==> src/rtl/ram_arbiter.sv <==
// Two-requester round-robin arbiter/sequencer for a shared single-port synchronous RAM.
// Define ARB_FIXED_PRIO_EN to make requester 0 win every tie instead of alternating.
module ram_arbiter #(
    parameter int ADDR_W = 3,
    parameter int DATA_W = 8
) (
    input  logic              clk,
    input  logic              rst,
    input  logic              req0,
    input  logic              we0,
    input  logic [ADDR_W-1:0] adr0,
    input  logic [DATA_W-1:0] wdata0,
    output logic              ack0,
    output logic [DATA_W-1:0] rdata0,
    input  logic              req1,
    input  logic              we1,
    input  logic [ADDR_W-1:0] adr1,
    input  logic [DATA_W-1:0] wdata1,
    output logic              ack1,
    output logic [DATA_W-1:0] rdata1,
    output logic [ADDR_W-1:0] ram_adr,
    output logic [DATA_W-1:0] ram_din,
    output logic              ram_we,
    input  logic [DATA_W-1:0] ram_dout
);

    typedef enum logic [1:0] {IDLE, ISSUE, CAPTURE} state_t;

    state_t state;
    logic   grant;
    logic   grant_we;
    logic   elig0;
    logic   elig1;
    logic   pick;

    // A requester whose ack is still high has not yet had the chance to drop req.
    assign elig0 = req0 & ~ack0;
    assign elig1 = req1 & ~ack1;

`ifdef ARB_FIXED_PRIO_EN
    assign pick = ~elig0;
`else
    logic last_grant;
    assign pick = (elig0 & elig1) ? ~last_grant : elig1;
`endif

    // NOTE: all state lives in one clocked block with non-blocking assignments,
    // so every branch sees the pre-edge values of ack, state and last_grant.
    always_ff @(posedge clk or posedge rst) begin
        if (rst) begin
            state    <= IDLE;
            grant    <= 1'b0;
            grant_we <= 1'b0;
            ack0     <= 1'b0;
            ack1     <= 1'b0;
            rdata0   <= '0;
            rdata1   <= '0;
            ram_adr  <= '0;
            ram_din  <= '0;
            ram_we   <= 1'b0;
`ifndef ARB_FIXED_PRIO_EN
            last_grant <= 1'b1;
`endif
        end else begin
            // NOTE: acks default low every edge, which makes each one a single-cycle pulse.
            ack0 <= 1'b0;
            ack1 <= 1'b0;
            case (state)
                IDLE: begin
                    if (elig0 | elig1) begin
                        grant    <= pick;
                        grant_we <= pick ? we1 : we0;
                        ram_we   <= pick ? we1 : we0;
                        ram_adr  <= pick ? adr1 : adr0;
                        ram_din  <= pick ? wdata1 : wdata0;
                        state    <= ISSUE;
                    end
                end
                ISSUE: begin
                    ram_we <= 1'b0;
                    state  <= CAPTURE;
                end
                CAPTURE: begin
                    if (grant) begin
                        if (!grant_we) rdata1 <= ram_dout;
                        ack1 <= 1'b1;
                    end else begin
                        if (!grant_we) rdata0 <= ram_dout;
                        ack0 <= 1'b1;
                    end
`ifndef ARB_FIXED_PRIO_EN
                    last_grant <= grant;
`endif
                    state <= IDLE;
                end
                default: state <= IDLE;
            endcase
        end
    end

endmodule
==> config.mk <==
export PLATFORM = asap7
export DESIGN_NAME = ram_arbiter
export DESIGN_NICKNAME = d
export VERILOG_FILES = /design/src/rtl/ram_arbiter.sv
export SDC_FILE = /design/constraint.sdc
export NUM_CORES = 1
export LEC_CHECK = 0
export ABC_AREA = 1
export BUFFER_PORTS_ARGS = -buffer_cell BUFx2_ASAP7_75t_R
export CORE_ASPECT_RATIO = 1.25
export CORE_MARGIN = 1
export CORE_UTILIZATION = 56
export CORNER = BC
export CTS_CLUSTER_DIAMETER = 25
export DETAILED_ROUTE_END_ITERATION = 7
export PLACE_DENSITY = 0.9
export SLEW_MARGIN = 25
export SYNTH_ARGS = -nofsm -noshare
export SYNTH_HDL_FRONTEND = slang
export SYNTH_SLANG_ARGS = --single-unit
==> constraint.sdc <==
# times in ps, capacitances in fF
create_clock -name clk -period 370 [get_ports clk]
set_clock_uncertainty 15 [all_clocks]
set_input_delay 111 -clock clk [delete_from_list [all_inputs] [get_ports clk]]
set_output_delay 111 -clock clk [all_outputs]
set_load 5 [all_outputs]
==> reports/qor_table.md, run 1 <==
| Quantity | This run |
|---|---|
| Most common library cell in the layout ignoring fill and taps | BUFx2_ASAP7_75t_R |
| Area of the die | 80.4 um^2 |
| Root Buffer | BUFx2_ASAP7_75t_R |
| Detailed Route Iter0 Violations | 13 |
| Final hold violation count | 0 |
| Worst Reg2Reg Path Length in Cells | 4 |
| Crit Path Max Fanout | 2 |
| Synthesized area per cell | 0.144 um^2 |
| Clock-pin transition on the worst setup and hold timing paths | 24 ps |
| Layout Area Growth over Synthesis | 29.4% |
| Final nets | 324 |
| Final Max Tran Viols | 0 |
| Total clock buffers created by CTS | 5 |
| Leak pwr | 14.3 nW |
| Clock Sink Count | 35 |
| Placed instance count | 337 |
| Global-route wire length before repair | 847 um |
| CTS H-tree depth | 2 |
| Share of the clock period used by the worst path | 65.5% |
| Via density per instance | 5.44 |
| Final routed wire length divided by cell count | 1.42 um |
| Combined global-route utilization of all metal layers | 8.16% |
| Count of maximum capacitance violations | 0 |
| Io pins | 66 |
| Crit path buffers/inverters | 2 |
| R2R Setup Slk | 135 ps |
| Total via count after detailed routing | 1878 |
| Total negative slack | 0 ps |
| Number of routed nets with antenna violations | 0 |
| Number of global-route vias before repair | 1927 |
| CTS tree | built |
| Worst path slowest cell | DFFASRHQNx1_ASAP7_75t_R |
| Share of layout cells above drive strength 1 | 30.4% |
| Data required, critical path | 244 ps |
| Non-Filler Instances | 345 |
| Cell variety after synth | 18 |
| Worst hold path endpoint | rdata1[4]$_DFFE_PP0P_ |
| Total power divided by cell area | 24900 mW/mm^2 |
| Total global routing overflow | 0 |
| Cells after synthesis | 188 |
| Critical path arrival | 117 ps |
| Global placer's final weighted congestion | 0.506 |
| Number of buffers inserted by hold repair at cts | 0 |
| Clock period minus worst slack | 243 ps |
| Final routed DRC violation total | 0 |
| Sequential-to-total area share from yosys stat | 49.0% |
| Vertical die dimension | 9.78 um |
| Horiz. Die Dim | 8.22 um |
| Setup bufs post-CTS | 0 |
| Synth Register Bits | 35 |
| Slew at the pin with the worst max-slew slack | 140 ps |
| Run status | finished clean |
| Largest net degree at the start of global routing | 17 |
| Worst-Skew Late Latency | 38 ps |
| Min Hold Slack | 23.7 ps |
| Iteration count of the initial detailed-routing pass | 4 |
| Setup Crit Path Kind | reg2out |
| Antenna Cells | 0 |
| Cell class contributing the biggest share of worst-path delay | flip-flops |
| Input/output buffers | 65 |
| Worst voltage drop across the vdd grid | 4940 uV |
| Worst reg2reg endpoint | ram_we$_DFFE_PP0P_ |
| Worst relative slew slack | 56.3% |
| Number of gates given a new drive strength after cts | 0 |
| Path type of the worst min-delay path | reg2reg |
| RSZ-0062 raised after global routing | false |
| Number of rows created at floorplan | 28 |
| Final routed wirelength across all metal layers | 489 um |
| Initial Util | 58.2% |
| Series of cell instances along the critical path | INVx1 -> BUFx2 |
| Category of the worst setup path capture point | primary output |
| Startpoint types | register |
| Start of the worst register-to-register path | state[0]$_DFFE_PP0P_ |
| Number of buffers on the longest clock path | 2 |
| Number of cells on the worst hold path | 1 |
| Final number of setup-violating endpoints | 0 |
| Highest attainable clock frequency | 4120 MHz |
| Commonest cells after routing, fill and taps aside | BUFx2_ASAP7_75t_R (72), OAI21x1_ASAP7_75t_R (55), INVx1_ASAP7_75t_R (41), DFFASRHQNx1_ASAP7_75t_R (35), TIEHIx1_ASAP7_75t_R (35) |
| Syn Std Cell Area | 27.1 um^2 |
| Number of synthesis warnings | 1 |
| Delay of the slowest cell on the worst path | 49 ps |
| Placed wire-length estimate after detailed placement | 394 um |
| Core footprint | 46.5 um^2 |
| Hold Startpoint | rdata1[4]$_DFFE_PP0P_ |
per-layer routing:
metal / part of all wire (%) / track usage (%) / routed length [um]
M7: 0 / 0 / 0
M6: 0 / 0 / 0
M5: 5.7 / 3.31 / 28
M4: 11 / 4.87 / 56
M3: 51 / 16.9 / 248
M2: 32 / 15.0 / 155
worst reg2reg max path, stage delays in order, from the launching register on:
cell	delay (ps)
DFFASRHQNx1_ASAP7_75t_R	60
NAND2x2_ASAP7_75t_R	29
AOI21x1_ASAP7_75t_R	74
OAI21x1_ASAP7_75t_R	30
OAI21x1_ASAP7_75t_R	13
report_power, final:
| part | internal [mW] | leakage, nW | switching (mW) |
|---|---|---|---|
| clock | 0.0432 | 0.533 | 0.0462 |
| combinational | 0.161 | 9.70 | 0.330 |
| sequential | 0.245 | 4.02 | 0.0490 |
| total | 0.449 | 14.3 | 0.425 |
state kept, by name, summed over array words and instances (netlist names):
signal and flops:
ack0 1, ack1 1, grant 1, grant_we 1, last_grant 1, ram_adr 3, ram_din 8, ram_we 1
rdata0 8, rdata1 8, state 2
metrics by stage:
step,instance area [um^2],total power [mW],setup slack [ps],util [%]
detailed placement,34.3,0.794,100,73.7
global route,35.1,0.907,122,75.3
floorplan,28.6,0.700,145,-
global placement,34.3,0.787,103,73.7
CTS,35.1,0.879,127,75.3
finish,35.1,0.874,127,75.3
worst max path at each step:
stage / startpoint / end / slack [ps] / cells after the start
after global routing: ack0$_DFF_PP0_ / ack0 / 122 / 2
after detailed placement: req1 / ram_we$_DFFE_PP0P_ / 100 / 5
after CTS: ack0$_DFF_PP0_ / ack0 / 127 / 2
final: rdata1[0]$_DFFE_PP0P_ / rdata1[0] / 127 / 2
after floorplan: req1 / ram_adr[0]$_DFFE_PP0P_ / 145 / 5
after global placement: req1 / grant_we$_DFFE_PP0P_ / 103 / 5
layout make-up:
cell class / instances / area (um^2)
Clock buffer: 8 / 0.744
Fill cell: 252 / 11.5
Inverter: 44 / 1.98
Multi-Input combinational cell: 100 / 11.0
Sequential cell: 35 / 13.3
Tap cell: 56 / 1.63
Tie cell: 35 / 1.53
Timing Repair Buffer: 67 / 4.91
logic make-up after synthesis:
family,after synthesis,share of synthesized area (%)
flip-flops,35,49.0
AO/OA/AOI/OAI,59,25.2
other,1,0.161
buffers and inverters,52,10.3
AND/OR/NAND/NOR,41,15.4
cell usage after synthesis, drive strengths merged:
| library cell | n | area (um^2) |
|---|---|---|
| OAI21 | 55 | 6.42 |
| INV | 44 | 1.98 |
| DFFASRHQN | 35 | 13.3 |
| NOR2 | 17 | 1.60 |
| NAND2 | 13 | 1.43 |
| BUF | 8 | 0.816 |
| OR4 | 8 | 0.816 |
| AND2 | 3 | 0.321 |
| AO21 | 2 | 0.175 |
| AOI21 | 2 | 0.233 |
| TIEHI | 1 | 0.0437 |
Note: power is estimated with default switching activity, not from simulation.
==> run 2, diff against run 1 <==
- CORE_UTILIZATION: 56 -> 52
- PLACE_DENSITY: 0.9 -> 0.85
- clock period: 370 -> 240 ps (I/O delays scaled with it)
==> run 2 against run 1 <==
Critical path depth unchanged. Largest cell class unchanged. Register-to-register slack worse by 98 ps. Utilization down 4.8 points. Hold slack worse by 0.50 ps. Total power up 56%. Sequential power increased by 50%. Die area up 5.9%. Critical path type unchanged. Count of clock-buffer cells in the layout is the same. Via count up 2.5%. Cell count increased by 1.4%. Sequential share of layout area is 0.47 points lower.
==> reports/qor_table.md, run 2 (same netlist as run 1, synthesis figures left out) <==
| Quantity | This run |
|---|---|
| Registers with the most flip-flops | ram_din (8), rdata0 (8), rdata1 (8) |
| Share of layout cells above drive strength 1 | 31.2% |
| Part of the power in registers | 32.5% |
| CTS H-tree depth | 2 |
| Setup bufs post-CTS | 0 |
| Largest net degree at the start of global routing | 22 |
| Startpoint types | register |
| Worst hold path endpoint | rdata1[1]$_DFFE_PP0P_ |
| Most common library cell in the layout ignoring fill and taps | BUFx2_ASAP7_75t_R |
| Setup Crit Path Kind | reg2out |
| Final nets | 327 |
| Total power divided by cell area | 38300 mW/mm^2 |
| Final critical-path setup slack | 36.4 ps |
| Number of cells on the worst hold path | 1 |
| WL M4 | 68 um |
| Number of global-route vias before repair | 1942 |
| Area of placed instances | 34.8 um^2 |
| Final Max Tran Viols | 0 |
| Commonest cells after routing, fill and taps aside | BUFx2_ASAP7_75t_R (72), OAI21x1_ASAP7_75t_R (55), INVx1_ASAP7_75t_R (41), DFFASRHQNx1_ASAP7_75t_R (35), TIEHIx1_ASAP7_75t_R (35) |
| Final hold violation count | 0 |
| R2R Setup Slk | 37 ps |
| Number of routed nets with antenna violations | 0 |
| Worst relative slew slack | 68.2% |
| Detailed Route Iter0 Violations | 13 |
| Final routed wire length divided by cell count | 1.41 um |
| Worst Reg2Reg Path Length in Cells | 5 |
| Crit Path Max Fanout | 2 |
| Part of the total power dissipated in the clock network | 10.1% |
| Start of the worst register-to-register path | state[0]$_DFFE_PP0P_ |
| Global placer's final weighted congestion | 0.520 |
| Internal power component | 701 uW |
| Core footprint | 50.3 um^2 |
| Total global routing overflow | 0 |
| Leak pwr | 14.6 nW |
| Final number of setup-violating endpoints | 0 |
| Combined global-route utilization of all metal layers | 7.95% |
| Worst voltage drop across the vdd grid | 6460 uV |
| Run status | finished clean |
| Number of buffers on the longest clock path | 2 |
| Area of the die | 85.2 um^2 |
| Path type of the worst min-delay path | reg2reg |
| Root Buffer | BUFx2_ASAP7_75t_R |
| Clock-pin transition on the worst setup and hold timing paths | 23 ps |
| Initial Util | 53.9% |
| Worst-Skew Late Latency | 38 ps |
| Total via count after detailed routing | 1925 |
| M2 wire length | 146 um |
| Worst Setup Slack post-DPL | 30.9 ps |
| Via density per instance | 5.50 |
| Combinational share of power | 57.4% |
| Highest attainable clock frequency | 4910 MHz |
| Horiz. Die Dim | 8.46 um |
| Count of maximum capacitance violations | 0 |
| Antenna Cells | 0 |
| Worst reg2reg endpoint | rdata0[5]$_DFFE_PP0P_ |
| Slew at the pin with the worst max-slew slack | 102 ps |
| Share of the clock period used by the worst path | 84.8% |
| Routed length on M3 | 250 um |
| Number of buffers inserted by hold repair at cts | 0 |
| Layout Area Growth over Synthesis | 31.0% |
| Vertical die dimension | 10.1 um |
| Input/output buffers | 65 |
| Global-route wire length before repair | 833 um |
| CTS tree | built |
| Total clock buffers created by CTS | 5 |
| Switching share of total power | 48.5% |
| Number of rows created at floorplan | 29 |
| Critical path arrival | 117 ps |
| Final cell area excluding filler cells | 35.5 um^2 |
| Number of gates given a new drive strength after cts | 0 |
| Io pins | 66 |
| Total negative slack | 0 ps |
| Iteration count of the initial detailed-routing pass | 2 |
| Final routed DRC violation total | 0 |
| Category of the worst setup path capture point | primary output |
| Clock Sink Count | 35 |
| Final routed wirelength across all metal layers | 495 um |
| Placed wire-length estimate after detailed placement | 416 um |
| RSZ-0062 raised after global routing | false |
| Switching power of the nets | 660 uW |
| Data required, critical path | 153 ps |
| Hold Startpoint | rdata1[1]$_DFFE_PP0P_ |
| Clock period minus worst slack | 204 ps |
run 2: power groups by stage:
stage | combinational (mW) | clock (mW) | sequential [mW]
6_report | 0.782 | 0.137 | 0.442
5_1_grt | 0.815 | 0.147 | 0.449
4_1_cts | 0.788 | 0.139 | 0.444
3_5_place_dp | 0.787 | 0 | 0.451
3_3_place_gp | 0.779 | 0 | 0.449
2_1_floorplan | 0.635 | 0 | 0.445
run 2: how the worst max path moves through the flow:
stage                           from                      to  slack [ps]  cells after the start
6_report       rdata1[5]$_DFFE_PP0P_               rdata1[5]          36                      2
4_1_cts        rdata1[5]$_DFFE_PP0P_               rdata1[5]          35                      2
5_1_grt        rdata1[3]$_DFFE_PP0P_               rdata1[3]          30                      2
3_3_place_gp                    req0  ram_din[6]$_DFFE_PP0P_          32                      5
3_5_place_dp                    req0  ram_din[6]$_DFFE_PP0P_          31                      5
2_1_floorplan                   req1  ram_adr[0]$_DFFE_PP0P_          54                      5
run 2: cell type report:
cell class                      count  area, um^2
Tap cell                           58        1.69
Fill cell                         286        14.8
Sequential cell                    35        13.3
Tie cell                           35        1.53
Multi-Input combinational cell    100        11.0
Clock buffer                        8       0.744
Inverter                           44        1.98
Timing Repair Buffer               70        5.29
run 2: through the flow:
| stage | std cells | total power [mW] | util (%) | hold slack, ps |
|---|---|---|---|---|
| 3_3_place_gp | 342 | 1.23 | 69.1 | 22.8 |
| 6_report | 350 | 1.36 | 70.6 | 23.2 |
| 5_1_grt | 350 | 1.41 | 70.6 | 24.9 |
| 4_1_cts | 350 | 1.37 | 70.6 | 23.2 |
| 3_5_place_dp | 342 | 1.24 | 69.1 | 22.9 |
| 2_1_floorplan | 222 | 1.08 | - | 21.9 |
run 2: metal layers:
metal  vias up  global-route usage (%)  share of wire (%)
M1         756                       -                  -
M2        1006                    14.6                 29
M3         129                    16.1                 51
M4          34                    4.21                 14
M5           0                    4.26                6.1
M6           0                       0                  0
M7           -                       0                  0
run 2: worst max-delay path, stage by stage, from the launching register on:
cell and delay, ps:
DFFASRHQNx1_ASAP7_75t_R 49, INVx1_ASAP7_75t_R 10, BUFx2_ASAP7_75t_R 20
==> run 3, diff against run 2 <==
- ABC_AREA: 1 -> 0
- CORE_UTILIZATION: 52 -> 46
- PLACE_DENSITY: 0.85 -> 0.81
- clock period: 240 -> 170 ps (I/O delays scaled with it)
==> run 3 against run 2 <==
The flow now finishes with violations (negative setup slack). Largest power group unchanged. Non-clock buffer count grew 42. Sequential power increased by 43%. Sequential share of layout area decreased by 3.0 points. Largest cell class unchanged. Hold slack got worse by 12 ps. Highest routed layer unchanged. Die area is 5.0% higher. Design area grew 8.8%. Wire length rose by 16%. Synthesized area is 5.9% lower. Synthesized cell count fell by 9.0%. First-iteration DRC count grew to 3.2 times the previous value. Register-to-register slack worse by 52 ps.
==> reports/qor_table.md, run 3 <==
| Quantity | This run |
|---|---|
| Placed wire-length estimate after detailed placement | 387 um |
| Violated checks | negative setup slack |
| Largest net degree at the start of global routing | 24 |
| Worst Setup Slack post-DPL | -19.9 ps |
| Series of cell instances along the critical path | BUFx6f -> INVx3 -> BUFx6f |
| Number of global-route vias before repair | 2062 |
| Commonest cells after routing, fill and taps aside | BUFx3_ASAP7_75t_R (68), BUFx2_ASAP7_75t_R (41), DFFASRHQNx1_ASAP7_75t_R (35), TIEHIx1_ASAP7_75t_R (35), INVx1_ASAP7_75t_R (33) |
| Io pins | 66 |
| Total power divided by cell area | 59500 mW/mm^2 |
| Number of routed nets with antenna violations | 0 |
| Category of the worst setup path capture point | primary output |
| Cell variety after synth | 21 |
| Via density per instance | 5.55 |
| Hold Startpoint | ram_dout[6] |
| Total global routing overflow | 0 |
| Number of cells on the worst hold path | 2 |
| R2R Setup Slk | -15 ps |
| Critical path arrival | 126 ps |
| Final Max Tran Viols | 0 |
| Fraction of registers with async set/reset | 100% |
| Cells after synthesis | 171 |
| Global placer's final weighted congestion | 0.539 |
| Sequential-to-total area share from yosys stat | 52.0% |
| Library cell occupying the most area in the post-synthesis netlist | DFFASRHQNx1_ASAP7_75t_R |
| CTS tree | built |
| Global-route wire length before repair | 921 um |
| Final critical-path setup slack | -21.5 ps |
| Synth Register Bits | 35 |
| Area fraction in compound gates after synthesis | 20.2% |
| Beginning of the critical path | ack1$_DFF_PP0_ |
| Root Buffer | BUFx2_ASAP7_75t_R |
| Setup Crit Path Kind | reg2out |
| Xor/xnor cell area share of the yosys netlist | 0% |
| Final routed DRC violation total | 0 |
| Share of the clock period used by the worst path | 113% |
| Registers with the most flip-flops | ram_din (8), rdata0 (8), rdata1 (8) |
| Number of rows created at floorplan | 30 |
| Clock Sink Count | 35 |
| Run status | finished with violations |
| Post-synthesis share of cell area spent on and, or, nand and nor gates | 15.0% |
| Initial Util | 47.8% |
| RSZ-0062 raised after global routing | true |
| Most common library cell in the layout ignoring fill and taps | BUFx3_ASAP7_75t_R |
| Arithmetic-cell share of the synthesized area counting full adders, half adders and majority gates | 0% |
| Min Hold Slack | 10.9 ps |
| Share of layout cells above drive strength 1 | 50.8% |
| Path type of the worst min-delay path | in2reg |
| Combinational family with the most area after synthesis | compound AO/OA/AOI/OAI gates |
| Antenna Cells | 0 |
| CTS H-tree depth | 2 |
| Slew at the pin with the worst max-slew slack | 58.4 ps |
| Final routed wire length divided by cell count | 1.52 um |
| Ranking of synthesized cells by instance count | INVx1_ASAP7_75t_R (36), DFFASRHQNx1_ASAP7_75t_R (35), OA21x2_ASAP7_75t_R (30) |
| Layout Area Growth over Synthesis | 51.5% |
| Input/output buffers | 65 |
| Worst reg2reg endpoint | ram_adr[0]$_DFFE_PP0P_ |
| Worst hold path endpoint | rdata1[6]$_DFFE_PP0P_ |
| Iteration count of the initial detailed-routing pass | 4 |
| Synthesized area per cell | 0.149 um^2 |
| Detailed Route Iter0 Violations | 41 |
| Area of the die | 89.4 um^2 |
| Start of the worst register-to-register path | ack1$_DFF_PP0_ |
| Crit Path Max Fanout | 2 |
| Final hold violation count | 0 |
| Worst-Skew Late Latency | 38 ps |
| Number of synthesis warnings | 1 |
| Worst relative slew slack | 81.7% |
| Synth Flop Type | DFFASRHQNx1_ASAP7_75t_R |
| Post-route total power | 2.30 mW |
| Delay of the slowest cell on the worst path | 51 ps |
| Highest attainable clock frequency | 5220 MHz |
| Startpoint types | register |
| Most Frequent Cell on Critical Path | BUFx6f_ASAP7_75t_R |
| Data required, critical path | 104 ps |
| Total via count after detailed routing | 2091 |
| Worst voltage drop across the vdd grid | 9600 uV |
| Final nets | 352 |
| Final routed wirelength across all metal layers | 574 um |
| Worst Reg2Reg Path Length in Cells | 6 |
| Count of maximum capacitance violations | 0 |
| Worst path slowest cell | DFFASRHQNx1_ASAP7_75t_R |
| Vertical die dimension | 10.3 um |
| Clock period minus worst slack | 192 ps |
| Leak pwr | 20.0 nW |
| Final number of setup-violating endpoints | 44 |
| Combined global-route utilization of all metal layers | 8.00% |
| Top cell type's share of synthesized area | 52.0% |
| Syn Std Cell Area | 25.5 um^2 |
| Horiz. Die Dim | 8.66 um |
| Clock-pin transition on the worst setup and hold timing paths | 25 ps |
| Most used standard cell by instance count after synthesis | INVx1_ASAP7_75t_R |
| Number of buffers on the longest clock path | 2 |
| Total clock buffers created by CTS | 5 |
| Core footprint | 53.4 um^2 |
| Area contributors post-synth | DFFASRHQNx1_ASAP7_75t_R (52%), OA21x2_ASAP7_75t_R (12%), NAND2x1_ASAP7_75t_R (7.5%) |
run 3: cell types whose count changed after synthesis, moves of 11 or more:
cell | before | now
NAND2x1_ASAP7_75t_R | 8 | 22
OA21x2_ASAP7_75t_R | 0 | 30
OAI21x1_ASAP7_75t_R | 55 | 0
AO221x1_ASAP7_75t_R | 0 | 11
NOR2x1_ASAP7_75t_R | 15 | 1
AND3x1_ASAP7_75t_R | 0 | 14
run 3: where the power goes:
| group | internal, mW | leakage [nW] | total (mW) | switching, mW |
|---|---|---|---|---|
| Clock | 0.159 | 0.902 | 0.266 | 0.107 |
| Sequential | 0.551 | 4.18 | 0.634 | 0.0833 |
| Combinational | 0.728 | 14.9 | 1.40 | 0.669 |
| Total | 1.44 | 20.0 | 2.30 | 0.860 |
run 3: final cells by class:
class,instances,area [um^2]
tie,35,1.53
fill,263,14.7
multi-input combinational,89,9.51
timing repair buffer,112,9.74
sequential,35,13.3
inverter,38,1.76
tap,60,1.75
clock buffer,8,1.06
run 3: worst max path at each step:
stage                                 end  slack, ps  cells after the start
floorplan           rdata1[0]$_DFFE_PP0P_         -8                      6
global placement       ram_we$_DFFE_PP0P_        -18                      6
detailed placement     ram_we$_DFFE_PP0P_        -20                      6
CTS                                  ack0        -23                      3
global route                         ack0        -26                      3
finish                               ack1        -22                      3
run 3: timing repair:
| item | 4_1_cts | 5_1_grt |
|---|---|---|
| cloned | 3 | 1 |
| setup buffers | 23 | 8 |
| resized for setup | 45 | 1 |
| hold buffers | 0 | 0 |
| pin swaps | 3 | 2 |
| endpoints found under the setup margin | 44 | 53 |
run 3: critical path, delay by kind of cell (launching register included):
kind | cells | cell delay, ps
buffers and inverters | 3 | 35
DFF | 1 | 51
run 3: stage by stage:
step | util [%] | area [um^2] | setup TNS [ps] | cells
after detailed placement | 62.7 | 33.4 | -210 | 334
after global routing | 72.4 | 38.6 | -566 | 377
after global placement | 62.7 | 33.4 | -192 | 334
final | 72.4 | 38.6 | -377 | 377
after CTS | 70.9 | 37.8 | -361 | 368
after floorplan | - | 27.0 | -81.4 | 205
run 3: cell families (layout without fill, tap and decap cells):
kind of cell    count (synthesis)  after routing
buf+inv                        49            158
compound gates                 45             46
flops                          35             35
simple gates                   41             43
other cells                     1             35
run 3: metal layers:
metal	global-route usage (%)	routed length, um	up-vias
M2	14.6	183	1089
M1	-	-	810
M7	0	0	-
M6	0	0	0
M5	2.45	18	0
M3	17.1	299	165
M4	4.79	73	27
